$ cat config.mk
export PLATFORM = ihp-sg13g2
export DESIGN_NAME = alu_issue_queue
export DESIGN_NICKNAME = d
export VERILOG_FILES = /design/src/rtl/alu_issue_queue.sv
export SDC_FILE = /design/constraint.sdc
export NUM_CORES = 1
export LEC_CHECK = 0
export ABC_AREA = 1
export BUFFER_PORTS_ARGS = -buffer_cell sg13g2_buf_4
export CORE_ASPECT_RATIO = 0.6
export CORE_MARGIN = 20
export CORE_UTILIZATION = 54
export CTS_BUF_LIST = sg13g2_buf_8
export CTS_CLUSTER_DIAMETER = 100
export DETAILED_ROUTE_END_ITERATION = 12
export GPL_TIMING_DRIVEN = 1
export PLACE_DENSITY = 0.76
export SYNTH_ARGS = -nofsm -noshare
export SYNTH_HDL_FRONTEND = slang
export SYNTH_SLANG_ARGS = --single-unit
$ cat constraint.sdc
create_clock -name clk -period 9.1 [get_ports clk]
set_clock_uncertainty 0.1 [all_clocks]
set_input_delay 1.365 -clock clk [delete_from_list [all_inputs] [get_ports clk]]
set_output_delay 1.365 -clock clk [all_outputs]
set_load 0.1 [all_outputs]
$ cat src/rtl/alu_issue_queue.sv
// Issue queue feeding a combinational ALU slice: buffers ops in a FIFO, issues
// the head entry to the slice and registers the returned result for downstream.
module alu_issue_queue #(
  parameter int DEPTH = 4,
  parameter int WIDTH = 32
) (
  input  logic                   clk,
  input  logic                   rst,
  input  logic                   in_valid,
  output logic                   in_ready,
  input  logic [WIDTH-1:0]       in_A,
  input  logic [WIDTH-1:0]       in_B,
  input  logic [3:0]             in_opcode,
  output logic [WIDTH-1:0]       A,
  output logic [WIDTH-1:0]       B,
  output logic [3:0]             opcode,
  output logic                   en,
  input  logic [WIDTH-1:0]       result,
  output logic                   out_valid,
  input  logic                   out_ready,
  output logic [WIDTH-1:0]       out_result,
  output logic [3:0]             out_opcode,
  output logic [$clog2(DEPTH):0] count
);

  localparam int PW = $clog2(DEPTH);
  localparam int CW = PW + 1;
  localparam logic [CW-1:0] FULL_C  = CW'(DEPTH);
  localparam logic [CW-1:0] EMPTY_C = {CW{1'b0}};

  logic [WIDTH-1:0] a_mem_r  [DEPTH];
  logic [WIDTH-1:0] b_mem_r  [DEPTH];
  logic [3:0]       op_mem_r [DEPTH];
  logic [PW-1:0]    wr_ptr_r;
  logic [PW-1:0]    rd_ptr_r;
  logic [CW-1:0]    count_r;
  logic             out_valid_r;
  logic [WIDTH-1:0] out_result_r;
  logic [3:0]       out_opcode_r;

  logic             in_ready_s;
  logic             push_s;
  logic             issue_s;
  logic [WIDTH-1:0] a_s;
  logic [WIDTH-1:0] b_s;
  logic [3:0]       op_s;

  // Handshake decode and slice drive; the slice sees zeros whenever nothing issues.
  always_comb begin
    in_ready_s = (count_r != FULL_C);
    push_s     = in_valid & in_ready_s;
    issue_s    = (count_r != EMPTY_C) & (~out_valid_r | out_ready);
    if (issue_s) begin
      a_s  = a_mem_r[rd_ptr_r];
      b_s  = b_mem_r[rd_ptr_r];
      op_s = op_mem_r[rd_ptr_r];
    end else begin
      a_s  = {WIDTH{1'b0}};
      b_s  = {WIDTH{1'b0}};
      op_s = 4'b0000;
    end
  end

  // FIFO storage: written at wr_ptr on every accepted push.
  always_ff @(posedge clk or posedge rst) begin
    if (rst) begin
      for (int i = 0; i < DEPTH; i++) begin
        a_mem_r[i]  <= {WIDTH{1'b0}};
        b_mem_r[i]  <= {WIDTH{1'b0}};
        op_mem_r[i] <= 4'b0000;
      end
    end else if (push_s) begin
      a_mem_r[wr_ptr_r]  <= in_A;
      b_mem_r[wr_ptr_r]  <= in_B;
      op_mem_r[wr_ptr_r] <= in_opcode;
    end
  end

  // Pointers and occupancy; pointers wrap naturally since DEPTH is a power of two.
  always_ff @(posedge clk or posedge rst) begin
    if (rst) begin
      wr_ptr_r <= {PW{1'b0}};
      rd_ptr_r <= {PW{1'b0}};
      count_r  <= EMPTY_C;
    end else begin
      if (push_s) begin
        wr_ptr_r <= wr_ptr_r + PW'(1);
      end
      if (issue_s) begin
        rd_ptr_r <= rd_ptr_r + PW'(1);
      end
      case ({push_s, issue_s})
        2'b10:   count_r <= count_r + CW'(1);
        2'b01:   count_r <= count_r - CW'(1);
        default: count_r <= count_r;
      endcase
    end
  end

  // Output register: captures the slice result on issue, otherwise drains or holds.
  always_ff @(posedge clk or posedge rst) begin
    if (rst) begin
      out_valid_r  <= 1'b0;
      out_result_r <= {WIDTH{1'b0}};
      out_opcode_r <= 4'b0000;
    end else if (issue_s) begin
      out_valid_r  <= 1'b1;
      out_result_r <= result;
      out_opcode_r <= op_s;
    end else if (out_valid_r & out_ready) begin
      out_valid_r  <= 1'b0;
    end else begin
      out_valid_r  <= out_valid_r;
    end
  end

  assign in_ready   = in_ready_s;
  assign en         = issue_s;
  assign A          = a_s;
  assign B          = b_s;
  assign opcode     = op_s;
  assign out_valid  = out_valid_r;
  assign out_result = out_result_r;
  assign out_opcode = out_opcode_r;
  assign count      = count_r;

endmodule

$ cat ihp-sg13g2_excerpts/config.mk
# Some lines of ihp-sg13g2/config.mk
# The design's config.mk overrides what is set with ?=.
export DONT_USE_CELLS += \
sg13g2_lgcp_1 \
sg13g2_sighold \
sg13g2_slgcp_1 \
sg13g2_dfrbp_2
export IO_PLACER_V ?= Metal2
export IO_PLACER_H ?= Metal3
export CORE_MARGIN ?= 17.5
export PLACE_DENSITY ?= 0.65
export MIN_ROUTING_LAYER    ?= Metal2
export MAX_ROUTING_LAYER    ?= Metal5
$ cat ihp-sg13g2_excerpts/tech.lef
# Some lines of ihp-sg13g2/lef/sg13g2_tech.lef
LAYER Metal1
  TYPE ROUTING ;
  DIRECTION HORIZONTAL ;
  PITCH 0.42 ;
  WIDTH 0.16 ;
END Metal1
LAYER Metal2
  TYPE ROUTING ;
  DIRECTION VERTICAL ;
  PITCH 0.48 ;
  WIDTH 0.20 ;
END Metal2
LAYER Metal3
  TYPE ROUTING ;
  DIRECTION HORIZONTAL ;
  PITCH 0.42 ;
  WIDTH 0.20 ;
END Metal3
LAYER Metal4
  TYPE ROUTING ;
  DIRECTION VERTICAL ;
  PITCH 0.48 ;
  WIDTH 0.20 ;
END Metal4
LAYER Metal5
  TYPE ROUTING ;
  DIRECTION HORIZONTAL ;
  PITCH 0.42 ;
  WIDTH 0.20 ;
END Metal5
# Some lines of ihp-sg13g2/lef/sg13g2_stdcell.lef
SITE CoreSite
  CLASS CORE ;
  SIZE 0.48 BY 3.78 ;
END CoreSite
$ cat ihp-sg13g2_excerpts/setRC.tcl
# Some lines of ihp-sg13g2/setRC.tcl
# Resistance in kohm and capacitance in pF, per um of wire. Final timing uses extracted values instead.
set_layer_rc -layer Metal2 -resistance 2.53519E-03 -capacitance 1.69121E-04
set_layer_rc -layer Metal3 -resistance 1.54329E-03 -capacitance 1.82832E-04
set_layer_rc -layer Metal4 -resistance 6.31424E-04 -capacitance 1.66454E-04
set_layer_rc -layer Metal5 -resistance 6.84051E-04 -capacitance 8.57431E-05
set_wire_rc -signal -resistance 2.07259E-03 -capacitance 1.73072E-04
set_wire_rc -clock -resistance 2.48603E-03 -capacitance 1.44812E-04
$ cat ihp-sg13g2_excerpts/cells.lib
/* An excerpt, not the whole library; the values are those that the flow read. Cells: for some kinds
   of gate, the type with the most total area after synthesis of run 1. It also covers part of the
   worst setup path after layout of run 1. Some of that path's arcs have their delay table, in full.
   Where several tables fit an arc's edges, the slowest sets its delay; tables that set no delay on
   this path are left out. The other tables are samples, cut to their first index points. Everything
   else is left out. */
/* ihp-sg13g2/lib/sg13g2_stdcell_typ_1p20V_25C.lib */
library (sg13g2_stdcell_typ_1p20V_25C) {
  delay_model : table_lookup;
  capacitive_load_unit (1,pf);
  leakage_power_unit : "1pW";
  time_unit : "1ns";
  voltage_unit : "1V";
  input_threshold_pct_fall : 50;
  input_threshold_pct_rise : 50;
  nom_temperature : 25;
  nom_voltage : 1.2;
  output_threshold_pct_fall : 50;
  output_threshold_pct_rise : 50;
  slew_lower_threshold_pct_fall : 20;
  slew_lower_threshold_pct_rise : 20;
  slew_upper_threshold_pct_fall : 80;
  slew_upper_threshold_pct_rise : 80;
  operating_conditions (sg13g2_stdcell_typ_1p20V_25C) {
    process : 1;
    temperature : 25;
    voltage : 1.2;
  }
  power_lut_template (POWER_7x7ds1) {
    variable_1 : input_transition_time;
    variable_2 : total_output_net_capacitance;
  }
  lu_table_template (TIMING_DELAY_7x7ds1) {
    variable_1 : input_net_transition;
    variable_2 : total_output_net_capacitance;
  }
  power_lut_template (passive_POWER_7x1ds1) {
    variable_1 : input_transition_time;
  }
  cell (sg13g2_a21oi_1) {
    area : 9.072;
    cell_leakage_power : 114.477;
    pin (Y) {
      direction : "output";
      function : "!((A1*A2)+B1)";
      max_capacitance : 0.3;
      timing () {
        related_pin : "B1";
        timing_sense : negative_unate;
        timing_type : combinational;
        when : "(A1 * !A2)";
        cell_fall (TIMING_DELAY_7x7ds1) {
          index_1 ("0.0186, 0.0966, 0.174, 0.3294, 0.6408, 1.263, 2.5074");
          index_2 ("0.001, 0.0234, 0.039, 0.0648, 0.108, 0.18, 0.3");
          values ( \
            "0.0222611, 0.0743531, 0.10908, 0.166455, 0.262454, 0.422416, 0.68893", \
            "0.0440485, 0.120523, 0.158282, 0.216673, 0.31273, 0.47274, 0.739557", \
            "0.0556424, 0.155019, 0.199287, 0.263072, 0.361697, 0.521813, 0.78804", \
            "0.0705636, 0.206756, 0.263456, 0.340963, 0.451861, 0.618426, 0.885465", \
            "0.0902977, 0.282609, 0.35997, 0.462048, 0.600134, 0.793414, 1.07854", \
            "0.11463, 0.387467, 0.498386, 0.638619, 0.826027, 1.07259, 1.41312", \
            "0.142128, 0.521548, 0.682962, 0.887897, 1.14802, 1.48885, 1.93339" \
          );
        }
      }
    }
    pin (A1) {
      direction : "input";
      capacitance : 0.00301392;
      rise_capacitance : 0.00298592;
      fall_capacitance : 0.00304192;
    }
    pin (A2) {
      direction : "input";
      capacitance : 0.00304949;
      rise_capacitance : 0.00309582;
      fall_capacitance : 0.00300316;
    }
    pin (B1) {
      direction : "input";
      capacitance : 0.00287829;
      rise_capacitance : 0.0029488;
      fall_capacitance : 0.00280779;
    }
  }
  cell (sg13g2_buf_4) {
    area : 14.5152;
    pin (X) {
      direction : "output";
      function : "A";
      max_capacitance : 1.2;
      timing () {
        related_pin : "A";
        timing_sense : positive_unate;
        timing_type : combinational;
        cell_fall (TIMING_DELAY_7x7ds1) {
          index_1 ("0.0186, 0.0966, 0.174, 0.3294, 0.6408, 1.263, 2.5074");
          index_2 ("0.001, 0.0936, 0.156, 0.2592, 0.432, 0.72, 1.2");
          values ( \
            "0.0624446, 0.126646, 0.162059, 0.219971, 0.3164, 0.47678, 0.744084", \
            "0.0998451, 0.165055, 0.200625, 0.258456, 0.354944, 0.515315, 0.782426", \
            "0.124525, 0.191821, 0.227359, 0.285247, 0.381483, 0.541902, 0.809068", \
            "0.159644, 0.231784, 0.267445, 0.325087, 0.421314, 0.581694, 0.848629", \
            "0.206049, 0.287523, 0.324136, 0.381138, 0.476863, 0.636349, 0.903047", \
            "0.260422, 0.356317, 0.393672, 0.451581, 0.546171, 0.704788, 0.970741", \
            "0.316414, 0.433542, 0.476436, 0.536923, 0.632485, 0.792146, 1.05667" \
          );
        }
      }
    }
    pin (A) {
      direction : "input";
      capacitance : 0.00370215;
      rise_capacitance : 0.0038592;
      fall_capacitance : 0.00354511;
    }
  }
  cell (sg13g2_dfrbpq_1) {
    area : 48.9888;
    cell_leakage_power : 510.516;
    pin (Q) {
      direction : "output";
      function : "IQ";
      max_capacitance : 0.3;
    }
    pin (CLK) {
      direction : "input";
      capacitance : 0.00276968;
      rise_capacitance : 0.00296935;
      fall_capacitance : 0.00253673;
      internal_power () {
        rise_power (passive_POWER_7x1ds1) {
          index_1 ("0.0186, 0.0966, 0.174");
          values ( \
            "0.0110468, 0.0106605, 0.0106869" \
          );
        }
      }
    }
    pin (D) {
      direction : "input";
      capacitance : 0.00141962;
      rise_capacitance : 0.00140953;
      fall_capacitance : 0.00142972;
    }
    pin (RESET_B) {
      direction : "input";
      capacitance : 0.00508666;
      rise_capacitance : 0.00509659;
      fall_capacitance : 0.00507838;
    }
    ff (IQ,IQN) {
      clear : "RESET_B'";
      clocked_on : "CLK";
      next_state : "D";
    }
  }
  cell (sg13g2_nand2_1) {
    area : 7.2576;
    cell_leakage_power : 81.2456;
    pin (Y) {
      direction : "output";
      function : "!(A*B)";
      max_capacitance : 0.3;
    }
    pin (A) {
      direction : "input";
      capacitance : 0.00288593;
      rise_capacitance : 0.00292764;
      fall_capacitance : 0.00284422;
    }
    pin (B) {
      direction : "input";
      capacitance : 0.00297812;
      rise_capacitance : 0.00309603;
      fall_capacitance : 0.0028602;
    }
  }
  cell (sg13g2_nand2b_1) {
    area : 9.072;
    pin (Y) {
      direction : "output";
      function : "!(!A_N*B)";
      max_capacitance : 0.3;
      timing () {
        related_pin : "A_N";
        timing_sense : positive_unate;
        timing_type : combinational;
        cell_fall (TIMING_DELAY_7x7ds1) {
          index_1 ("0.0186, 0.0966, 0.174, 0.3294, 0.6408, 1.263, 2.5074");
          index_2 ("0.001, 0.0234, 0.039, 0.0648, 0.108, 0.18, 0.3");
          values ( \
            "0.0626503, 0.158686, 0.222765, 0.32854, 0.505194, 0.799829, 1.29049", \
            "0.0948581, 0.191487, 0.25572, 0.361616, 0.538731, 0.83314, 1.32399", \
            "0.11484, 0.211766, 0.276001, 0.381948, 0.558875, 0.853438, 1.34449", \
            "0.142651, 0.240671, 0.305152, 0.411212, 0.588038, 0.882696, 1.37386", \
            "0.179495, 0.280579, 0.34457, 0.450354, 0.627321, 0.922105, 1.41301", \
            "0.224471, 0.333789, 0.397423, 0.502937, 0.67897, 0.973889, 1.46451", \
            "0.27708, 0.403655, 0.467955, 0.573956, 0.750569, 1.04411, 1.53455" \
          );
        }
      }
    }
    pin (A_N) {
      direction : "input";
      capacitance : 0.00224218;
      rise_capacitance : 0.0022721;
      fall_capacitance : 0.00221226;
    }
    pin (B) {
      direction : "input";
      capacitance : 0.00302537;
      rise_capacitance : 0.00314371;
      fall_capacitance : 0.00290704;
    }
  }
  cell (sg13g2_o21ai_1) {
    area : 9.072;
    cell_leakage_power : 126.64;
    pin (Y) {
      direction : "output";
      function : "!((A1+A2)*B1)";
      max_capacitance : 0.3;
      internal_power () {
        related_pin : "B1";
        rise_power (POWER_7x7ds1) {
          index_1 ("0.0186, 0.0966");
          index_2 ("0.001, 0.0234, 0.039");
          values ( \
            "0.00172614, 0.00224959, 0.00224182", \
            "0.00156982, 0.00200902, 0.00204874" \
          );
        }
      }
    }
    pin (A1) {
      direction : "input";
      capacitance : 0.00337155;
      rise_capacitance : 0.00346418;
      fall_capacitance : 0.00327892;
    }
    pin (A2) {
      direction : "input";
      capacitance : 0.0033406;
      rise_capacitance : 0.00352754;
      fall_capacitance : 0.00315366;
    }
    pin (B1) {
      direction : "input";
      capacitance : 0.00320963;
      rise_capacitance : 0.00329962;
      fall_capacitance : 0.00311964;
    }
  }
}
; The excerpt's cells in the synthesized netlist of run 1
[synth_cell_usage]
columns = lib_cell, n, total_area_um2
row1 = dfrbpq_1, 316, 15480.5
row2 = o21ai_1, 341, 3093.6
row3 = nand2_1, 288, 2090.2
row4 = nand2b_1, 141, 1279.2
row5 = a21oi_1, 137, 1242.9
row6 = buf_4, 9, 130.6
row7 = other types (14), 371, 3723.1
row8 = all cells, 1603, 27040.0

; Cell delays on the worst setup path of the routed design of run 1
; With extracted wires. A load is pins plus wire; the timer also models wire resistance, so a delay can differ from the table's value at that load.
[layout_path_start]
path_type = input to output
port_arrival_ns = 1.3650
[layout_path_arcs]
columns = lib_cell, arc, edge_in_out, input_wire_delay_ns, input_transition_ns, fanout, output_load_pF, cell_delay_ns, t_out_ns
row1 = buf_4, A -> X, fall -> fall, 0.0000, 0.0001, 2, 0.0070, 0.0577, 1.4228
row2 = nand2b_1, A_N -> Y, fall -> fall, 0.0001, 0.0200, 2, 0.0079, 0.0928, 1.5156
row3 = nand2_1, B -> Y, fall -> rise, 0.0001, 0.0613, 3, 0.0177, 0.0952, 1.6108
row4 = buf_1, A -> X, rise -> rise, 0.0003, 0.0885, 8, 0.0525, 0.2265, 1.8377
row5 = buf_1, A -> X, rise -> rise, 0.0008, 0.2183, 7, 0.0419, 0.2308, 2.0694
row6 = buf_1, A -> X, rise -> rise, 0.0011, 0.1764, 7, 0.0325, 0.1963, 2.2668
row7 = buf_1, A -> X, rise -> rise, 0.0004, 0.1385, 7, 0.0351, 0.1934, 2.4606
row8 = buf_1, A -> X, rise -> rise, 0.0004, 0.1490, 8, 0.0473, 0.2298, 2.6909
row9 = a21oi_1, B1 -> Y, rise -> fall, 0.0013, 0.1977, 1, 0.0077, 0.0893, 2.7814
row10 = buf_4, A -> X, fall -> fall, 0.0001, 0.0783, 1, 0.1026, 0.1599, 2.9415
[layout_path_end]
t_arrival_ns = 2.9433
required_ns = 7.6350
slack_ns = 4.6917

==> impl_metrics.csv, run 1 <==
group,metric,value,unit
run_status,outcome,"complete, no violations",
die,die_area,0.0702,mm2
timing,fmax,227,MHz
routing,post_drt_via_cell_ratio,6.07,
timing,final.setup.tns,0,ns
clocking,cts_made_buffers,49,
placement,gp_congestion,0.528,
placement,placedCellCount,1914,
timing,hold_slack,0.188,ns
synthesis,synthesis.area,0.0270,mm2
timing,timing.final.max_slew_violations,0,
routing,wl_per_cell,26.8,um
worst_setup_path,crit_slowest_cell,"buf_1",
routing,dr_wl_metal3,24800,um
power,switching_share,37.9,%
worst_setup_path,arrival,2.94,ns
timing,fanout_violations,0,
die,taps,0,
placement,dp_hpwl,41000,um
synthesis,ys_warn_count,1,
timing,fin_crit_sh,48.4,%
routing,wl_metal2,26800,um
synthesis,synth_comb_area_leader,"compound AO/OA/AOI/OAI gates",
timing,min_period,4.41,ns
min_path,worstHoldPathCells,2,
worst_setup_path,rrSetupSlack,6.84,ns
synthesis,ys_types,20,
clocking,h-tree-depth,3,
power,vdd_ir_drop_max,0.00378,V
run,drv_cap,0,
worst_setup_path,crit_type,"primary input to output port",
min_path,hold_path_class,"register to register",
layout,stdcell_count,1964,
routing,dr.pass1.iters,4,
global_routing,overflow,0,
timing,max_slew_margin,85.6,%
worst_setup_path,crit_required,7.64,ns
routing,wl_metal4,979,um
routing,drtIter0Drc,559,
worst_setup_path,reg2regPathDepth,11,
min_path,min-delay-start,"a_mem_r[112]",
die,core-area,0.0491,mm2
power,powerDensity,205,mW/mm2
clocking,clock_path_buffers,3,
timing,finalHoldViolations,0,
die,io_pins,214,
synthesis,ys_ff_latch,316,
synthesis,seq_area_frac_synth,57.3,%
layout,n_antenna_cell,0,
routing,top_layer_used,"Metal4",
routing,drc,0,
clocking,cts_setup_buffers,0,
synthesis,synth_top_area_share,57.3,%
power,p_seq_share,46.1,%
clocking,cts_tree,"done",
clocking,clk_latency,0.29,ns
timing,tightest_slew,0.361,ns
global_routing,grt_pass1_vias,12553,
worst_setup_path,crit_chain,"buf_4, nand2b_1, nand2_1, buf_1, buf_1, buf_1, buf_1, buf_1, a21oi_1, buf_4",
clocking,path_clk_slew,0.03,ns
power,power_leakage,1320,nW
power,intPower,3.97,mW
worst_setup_path,path_max_fanout,8,
routing,ant_nets,0,
power,total_power,6.41,mW
worst_setup_path,reg2reg_from,"count[0]",
clocking,ctsHoldBuffers,0,
power,clkPwrFrac,11.5,%
worst_setup_path,slowest_delay,0.23,ns
die,die_w,329,um
synthesis,synthTopCellsByArea,"dfrbpq_1, o21ai_1, nand2_1",
routing,num_vias,11916,
timing,finalSetupViolCount,0,
synthesis,synth_area_per_cell,16.9,um2
global_routing,antenna_found_initial,0,
worst_setup_path,start_kind,"primary input",
routing,wirelength,52600,um
layout,nets,2069,
synthesis,synth.area.mux_share,2.21,%
worst_setup_path,worst_setup_path_end_kind,"output port",
synthesis,synth_fp_nets,1707,
layout,drive_gt1_share,13.5,%
global_routing,grt_usage,9.66,%
power,comb_power_share,42.4,%
global_routing,grt_max_degree,9,
min_path,whs_endpoint,"a_mem_r[112]",
synthesis,synth_compound_area_share,16.1,%
clocking,postCtsResizedCells,0,
synthesis,synthSimpleGateAreaFrac,15.1,%
die,start_util,55.1,%
die,die_y,213,um
worst_setup_path,rr_endpoint,"a_mem_r[19]",
worst_setup_path,crit_top_cell,"buf_1",
synthesis,yosys.area.top_type,"dfrbpq_1",
placement,io_buffers,213,
clocking,clockRootBuffer,"buf_8",
global_routing,grt_pass1_wl,82400,um
synthesis,synthXorXnorAreaFrac,0.268,%
timing,rsz0062_at_grt,"no",
power,switching_power,2.43,mW
clocking,clkSinkCount,316,
synthesis,syn_inst,1603,
layout,syn_to_final_growth,15.4,%
die,rows,45,
synth_stat cells:
cell and number:
nor2_2 1, mux2_1 33, buf_4 9, inv_1 143, nor2_1 2, buf_1 18, buf_16 4, buf_2 57
nand2_1 288, and2_1 1, buf_8 30, xnor2_1 5, o21ai_1 341, dfrbpq_1 316, a21oi_1 137, a21oi_2 1
inv_2 1, nand3_1 74, nor2b_1 1, nand2b_1 141
worst max path at each step:
stage | startpoint | to | slack, ns | depth (start not counted)
2_1_floorplan | rst | a_mem_r[0] | 2.10 | 1
3_3_place_gp | out_ready | A[24] | 4.75 | 10
3_5_place_dp | out_ready | A[25] | 4.67 | 10
4_1_cts | out_ready | A[25] | 4.67 | 10
5_1_grt | out_ready | A[25] | 4.48 | 10
6_report | out_ready | A[25] | 4.69 | 10
registers in the layout, summed over array words and instances, names as in the netlist:
| register | cells |
|---|---|
| count | 3 |
| out_valid | 1 |
| wr_ptr_r | 2 |
| out_opcode | 4 |
| rd_ptr_r | 2 |
| out_result | 32 |
| op_mem_r | 16 |
| b_mem_r | 128 |
| a_mem_r | 128 |
placed cells by master, fill, tap and decap left out:
| cell type | count |
|---|---|
| inv_1 | 143 |
| dfrbpq_1 | 316 |
| nand2_1 | 288 |
| nor2b_1 | 1 |
| o21ai_1 | 341 |
| nor2_1 | 2 |
| inv_2 | 1 |
| inv_4 | 1 |
| nand2b_1 | 141 |
| nor2_2 | 1 |
| and2_1 | 1 |
| xnor2_1 | 5 |
| buf_8 | 49 |
| a21oi_1 | 137 |
| buf_4 | 213 |
| a21oi_2 | 1 |
| nand3_1 | 74 |
| buf_1 | 216 |
| mux2_1 | 33 |
per-layer routing:
| metal | track usage (%) | vias to the layer above |
|---|---|---|
| Metal5 | 0 | - |
| Metal4 | 0.130 | 0 |
| Metal3 | 16.7 | 169 |
| Metal2 | 22.3 | 5532 |
| Metal1 | - | 6215 |
cells by family after synthesis:
kind of cell,count (synthesis)
compound gates,479
xor+xnor,5
buf+inv,262
flops,316
mux,33
simple gates,508
area by class of cell:
type,instances,area (um2)
Sequential cell,316,15500
Clock buffer,49,1160
Timing Repair Buffer,429,4660
Clock inverter,1,10.9
Inverter,144,786
Multi-Input combinational cell,1025,9110
Fill cell,2492,17900
power groups by stage:
stage | clock (mW) | sequential (mW) | combinational, mW
after detailed placement | 0 | 2.97 | 2.72
final | 0.735 | 2.95 | 2.72
after global routing | 0.790 | 3.00 | 2.92
after global placement | 0 | 2.95 | 2.68
after CTS | 0.741 | 2.95 | 2.73
after floorplan | 0 | 3.22 | 1.83
worst max-delay path, delay by kind of cell:
| family | cells | cell delay (ns) |
|---|---|---|
| AOI/OAI and AO/OA | 1 | 0.09 |
| buffers and inverters | 7 | 1.30 |
| and+or+nand+nor | 2 | 0.19 |
metrics by stage:
step / setup slack, ns / instance area, um2 / utilization, %
finish: 4.69 / 31200 / 63.6
global route: 4.48 / 31200 / 63.6
global placement: 4.75 / 30000 / 61.2
detailed placement: 4.67 / 30000 / 61.2
CTS: 4.67 / 31200 / 63.6
floorplan: 2.10 / 27000 / -
No activity file was read; power rests on OpenSTA's default activity.
==> run 2, diff against run 1 <==
- ABC_AREA: 1 -> 0
- clock period: 9.1 -> 4.6 ns (I/O delays scaled with it)
==> run 2 against run 1 <==
Effect of this change: final cell count shrank 39%; synthesized cell count is 46% lower; non-clock buffer count decreased by 81; critical path depth decreased by 4; worst hold slack better by 0.027 ns.
==> impl_metrics.csv, run 2 <==
group,metric,value,unit
layout,nets,1306,
synthesis,synth_top_area_share,59.4,%
timing,finalSetupViolCount,0,
clocking,postCtsResizedCells,0,
die,io_pins,214,
run,drv_cap,0,
synthesis,yosys.area.top_type,"dfrbpq_1",
clocking,clock_path_buffers,3,
timing,fmax,353,MHz
layout,n_fill_cell,2105,
placement,gp_congestion,0.504,
clocking,cts_tree,"done",
routing,drtIter0Drc,231,
die,taps,0,
power,vdd_ir_drop_max,0.00507,V
routing,dr.pass1.iters,4,
synthesis,ys_warn_count,1,
worst_setup_path,worst_setup_path_end_kind,"output port",
routing,drc,0,
min_path,hold_path_class,"register to register",
synthesis,ys.flop_type,"dfrbpq_1",
clocking,h-tree-depth,3,
clocking,clk_latency,0.29,ns
routing,wl_metal4,27,um
routing,wirelength,44100,um
synthesis,synth_fp_nets,972,
synthesis,synth_common_cells,"dfrbpq_1, mux2_1, and2_1, mux4_1, buf_8",
timing,setup_slack,1.76,ns
timing,rsz0062_at_grt,"no",
layout,final_cell_mix,"dfrbpq_1, mux2_1, buf_4",
die,start_util,55.3,%
worst_setup_path,crit_required,3.81,ns
clocking,cts_made_buffers,49,
synthesis,yosysMostFrequentCell,"dfrbpq_1",
synthesis,ys_types,31,
global_routing,grt_max_degree,9,
clocking,clockRootBuffer,"buf_8",
timing,fanout_violations,0,
die,core-area,0.0471,mm2
timing,timing.final.max_slew_violations,0,
clocking,path_clk_slew,0.03,ns
timing,hold_slack,0.214,ns
layout,syn_to_final_growth,15.0,%
placement,dp_slack,1.76,ns
synthesis,synthXorXnorAreaFrac,0.279,%
timing,min_period,2.84,ns
synthesis,synth_compound_area_share,0.460,%
synthesis,synth_comb_area_leader,"multiplexers",
routing,ant_nets,0,
power,power_leakage,1330,nW
routing,post_drt_via_cell_ratio,6.54,
routing,dr_wl_metal3,22000,um
layout,drive_gt1_share,23.3,%
synthesis,synthSimpleGateAreaFrac,3.30,%
timing,tightest_slew,0.431,ns
synthesis,ys_ff_latch,316,
die,die_w,324,um
global_routing,grt_usage,8.41,%
synthesis,syn_inst,868,
placement,io_buffers,213,
timing,finalHoldViolations,0,
die,die_y,210,um
layout,mostFrequentLayoutCell,"dfrbpq_1",
power,powerDensity,438,mW/mm2
worst_setup_path,crit_type,"register to output port",
routing,wl_per_cell,36.7,um
clocking,cts_setup_buffers,0,
timing,max_slew_margin,82.8,%
worst_setup_path,path_max_fanout,8,
die,die_area,0.0680,mm2
worst_setup_path,arrival,2.05,ns
synthesis,synthesis.area,0.0260,mm2
synthesis,seq_area_frac_synth,59.4,%
routing,num_vias,7857,
global_routing,overflow,0,
synthesis,synthTopCellsByArea,"dfrbpq_1, mux2_1, mux4_1",
routing,top_layer_used,"Metal4",
layout,n_antenna_cell,0,
run_status,outcome,"complete, no violations",
global_routing,antenna_found_initial,0,
clocking,ctsHoldBuffers,0,
clocking,clkSinkCount,316,
worst_setup_path,start_kind,"register",
synthesis,synth.area.mux_share,31.3,%
die,rows,44,
timing,final.setup.tns,0,ns
worst_setup_path,rrSetupSlack,2.44,ns
placement,dp_hpwl,34100,um
global_routing,grt_pass1_wl,67700,um
routing,wl_metal2,22100,um
timing,fin_crit_sh,61.7,%
global_routing,grt_pass1_vias,9287,
synthesis,synth_area_per_cell,30.0,um2
==> run 2: cell types whose count changed after synthesis, sizes merged, moves of 5 or more <==
| cell | change |
|---|---|
| a21oi | -135 |
| and2 | +68 |
| buf | -53 |
| inv | -140 |
| mux2 | +272 |
| mux4 | +68 |
| nand2 | -281 |
| nand2b | -140 |
| nand3 | -73 |
| nor3 | +5 |
| o21ai | -337 |
==> run 2: worst paths after layout <==
check	to	cells after the start	startpoint
worst max-delay path	A[27]	6	rd_ptr_r[0]
worst min-delay path	wr_ptr_r[0]	1	wr_ptr_r[0]
worst max register to register	a_mem_r[113]	9	count[1]
worst min register to register	wr_ptr_r[0]	1	wr_ptr_r[0]
max in group asynchronous	a_mem_r[120]	7	rst
min in group asynchronous	out_result[26]	2	rst
==> run 2: where the power goes <==
part | switching (mW) | total, mW | internal [mW]
combinational | 3.12 | 5.56 | 2.44
clock | 0.663 | 1.45 | 0.788
sequential | 0.476 | 6.10 | 5.62
==> run 2: cells by family after synthesis <==
| family | after synthesis |
|---|---|
| buffers and inverters | 69 |
| multiplexers | 373 |
| flip-flops | 316 |
| AND/OR/NAND/NOR | 94 |
| XOR/XNOR | 5 |
| AO/OA/AOI/OAI | 11 |
==> run 2: area by class of cell <==
| type | count | area [um2] | area share [%] |
|---|---|---|---|
| timing repair buffer | 348 | 4080 | 13.6 |
| clock inverter | 1 | 10.9 | 0.0364 |
| sequential | 316 | 15500 | 51.7 |
| multi-input combinational | 483 | 9190 | 30.7 |
| inverter | 4 | 29.0 | 0.0969 |
| clock buffer | 49 | 1160 | 3.86 |
==> run 2: metal layers <==
layer,GRT usage [%],vias to the layer above
Metal5,0,-
Metal3,15.4,14
Metal1,-,4160
Metal2,18.5,3683
Metal4,0,0
==> run 2: metrics by stage <==
| stage | area [um2] | power (mW) | utilization (%) | cells |
|---|---|---|---|---|
| 2_1_floorplan | 26000 | 10.6 | - | 868 |
| 3_3_place_gp | 28800 | 11.7 | 61.1 | 1151 |
| 3_5_place_dp | 28800 | 11.7 | 61.1 | 1151 |
| 4_1_cts | 29900 | 13.2 | 63.6 | 1201 |
| 5_1_grt | 29900 | 13.6 | 63.6 | 1201 |
| 6_report | 29900 | 13.1 | 63.6 | 1201 |
==> run 2: worst max-delay path, stage by stage (launching register included) <==
cell	delay [ns]
dfrbpq_1	0.30
buf_2	0.24
buf_1	0.28
buf_1	0.37
mux4_1	0.33
and2_1	0.09
buf_4	0.14
==> run 3, diff against run 2 <==
- clock period: 4.6 -> 2.7 ns (I/O delays scaled with it)
==> run 3 against run 2 <==
Effect of this change: final cell count grew 0.83%; largest power group unchanged; flip-flop and latch count is the same; wire length grew 1.3%; die area is the same; critical path depth shrank 1; combinational power grew 72%; design area grew 0.50%; total power grew 71%; worst hold slack lost 0.0075 ns; first-iteration DRC count grew 16%; critical endpoint is now B[11].
==> impl_metrics.csv, run 3 (synthesis gave the netlist of run 2 again) <==
group,metric,value,unit
power,comb_power_share,42.6,%
clocking,h-tree-depth,3,
die,die_area,0.0680,mm2
worst_setup_path,worst_setup_path_end_kind,"output port",
layout,final_cell_mix,"dfrbpq_1, mux2_1, buf_4",
die,start_util,55.3,%
routing,drc,0,
clocking,clk_latency,0.29,ns
worst_setup_path,start_kind,"register",
global_routing,grt_usage,8.52,%
clocking,cts_made_buffers,49,
global_routing,antenna_found_initial,0,
timing,min_period,2.17,ns
die,die_w,324,um
timing,rsz0062_at_grt,"no",
routing,num_vias,8004,
timing,fmax,460,MHz
power,vdd_ir_drop_max,0.0146,V
global_routing,grt_pass1_wl,68500,um
routing,wirelength,44700,um
power,power_leakage,1320,nW
layout,multiInputGateArea,0.00919,mm2
placement,gp_congestion,0.500,
layout,nets,1316,
routing,wl_metal2,23200,um
global_routing,grt_max_degree,9,
power,powerDensity,745,mW/mm2
timing,fanout_violations,0,
power,p_seq_share,46.4,%
routing,dr_wl_metal3,21300,um
layout,drive_gt1_share,24.7,%
routing,wl_per_cell,36.9,um
timing,hold_slack,0.207,ns
clocking,postCtsResizedCells,0,
power,clkPwrFrac,11.0,%
routing,ant_nets,0,
worst_setup_path,path_max_fanout,8,
die,io_pins,214,
routing,post_drt_via_cell_ratio,6.61,
timing,timing.final.max_slew_violations,0,
clocking,cts_tree,"done",
clocking,ctsHoldBuffers,0,
die,taps,0,
layout,syn_to_final_growth,15.6,%
worst_setup_path,crit_top_cell,"buf_4",
power,intPower,15.1,mW
clocking,clockRootBuffer,"buf_8",
timing,final.setup.tns,0,ns
timing,tightest_slew,0.652,ns
layout,n_antenna_cell,0,
routing,wl_metal4,118,um
layout,n_fill_cell,2088,
worst_setup_path,crit_chain,"buf_4, buf_2, mux4_1, and2_1, buf_4",
timing,fin_crit_sh,80.5,%
worst_setup_path,arrival,1.67,ns
die,core-area,0.0471,mm2
worst_setup_path,crit_type,"register to output port",
routing,drtIter0Drc,269,
power,switching_share,32.5,%
worst_setup_path,crit_required,2.19,ns
placement,dp_hpwl,34300,um
run_status,outcome,"complete, no violations",
timing,finalHoldViolations,0,
clocking,cts_setup_buffers,0,
timing,max_slew_margin,74.0,%
global_routing,grt_pass1_vias,9241,
die,die_y,210,um
timing,finalSetupViolCount,0,
worst_setup_path,crit_slowest_cell,"dfrbpq_1",
layout,final-seq-area,0.0155,mm2
worst_setup_path,slowest_delay,0.37,ns
placement,dpl_cell_area,0.0289,mm2
clocking,clkSinkCount,316,
die,rows,44,
layout,stdcell_count,1211,
placement,io_buffers,213,
min_path,hold_path_class,"primary input to register",
global_routing,overflow,0,
placement,placedCellCount,1161,
clocking,clock_path_buffers,3,
clocking,path_clk_slew,0.03,ns
layout,stdcell_area,0.0301,mm2
routing,dr.pass1.iters,4,
power,switching_power,7.29,mW
layout,mostFrequentLayoutCell,"dfrbpq_1",
run,drv_cap,0,
==> run 3: cell types whose count changed in the layout (fill, tap and decap cells not counted) <==
cell | previous run | this run
buf_4 | 213 | 215
buf_1 | 132 | 123
inv_4 | 2 | 3
inv_2 | 1 | 0
buf_2 | 3 | 18
buf_8 | 49 | 51
==> run 3: path summary, 6_finish.rpt <==
path                             startpoint        endpoint  slack, ns  cells past startpoint
worst max-delay path            rd_ptr_r[1]           B[11]       0.53                      5
worst min-delay path             result[23]  out_result[23]       0.21                      2
worst max register to register     count[1]    a_mem_r[114]       0.76                      7
worst min register to register  a_mem_r[84]     a_mem_r[84]       0.22                      1
min in group asynchronous               rst     a_mem_r[90]       0.42                      3
max in group asynchronous               rst  out_result[10]       1.44                      5
==> run 3: critical path, delay by kind of cell, from the launching register on <==
| kind | cells | cell delay (ns) |
|---|---|---|
| flops | 1 | 0.37 |
| simple gates | 1 | 0.10 |
| mux | 1 | 0.28 |
| buf+inv | 3 | 0.62 |
==> run 3: per-layer routing <==
metal | global-route usage (%) | up-vias | share of wire (%)
Metal5 | 0 | - | 0.081
Metal4 | 0 | 2 | 0.26
Metal3 | 15.1 | 14 | 48
Metal2 | 19.4 | 3804 | 52
Metal1 | - | 4184 | -
==> run 3: final cells by class <==
type,instances,area share [%]
clock inverters,1,0.0362
multi-input cells,483,30.5
repair buffers,358,14.0
clock buffers,49,3.84
inverters,4,0.109
flip-flops and latches,316,51.4
==> run 3: power by group through the flow <==
| stage | sequential (mW) | clock [mW] | combinational, mW |
|---|---|---|---|
| 2_1_floorplan | 11.2 | 0 | 6.87 |
| 3_3_place_gp | 10.4 | 0 | 9.58 |
| 3_5_place_dp | 10.5 | 0 | 9.63 |
| 4_1_cts | 10.4 | 2.49 | 9.66 |
| 5_1_grt | 10.6 | 2.65 | 10.0 |
| 6_report | 10.4 | 2.47 | 9.55 |
==> run 3: stage by stage <==
step | utilization [%] | power, mW | setup slack (ns)
after detailed placement | 61.4 | 20.1 | 0.630
after global routing | 63.9 | 23.3 | 0.402
final | 63.9 | 22.4 | 0.527
after floorplan | - | 18.0 | 0.506
after CTS | 63.9 | 22.6 | 0.487
after global placement | 61.4 | 20.0 | 0.659
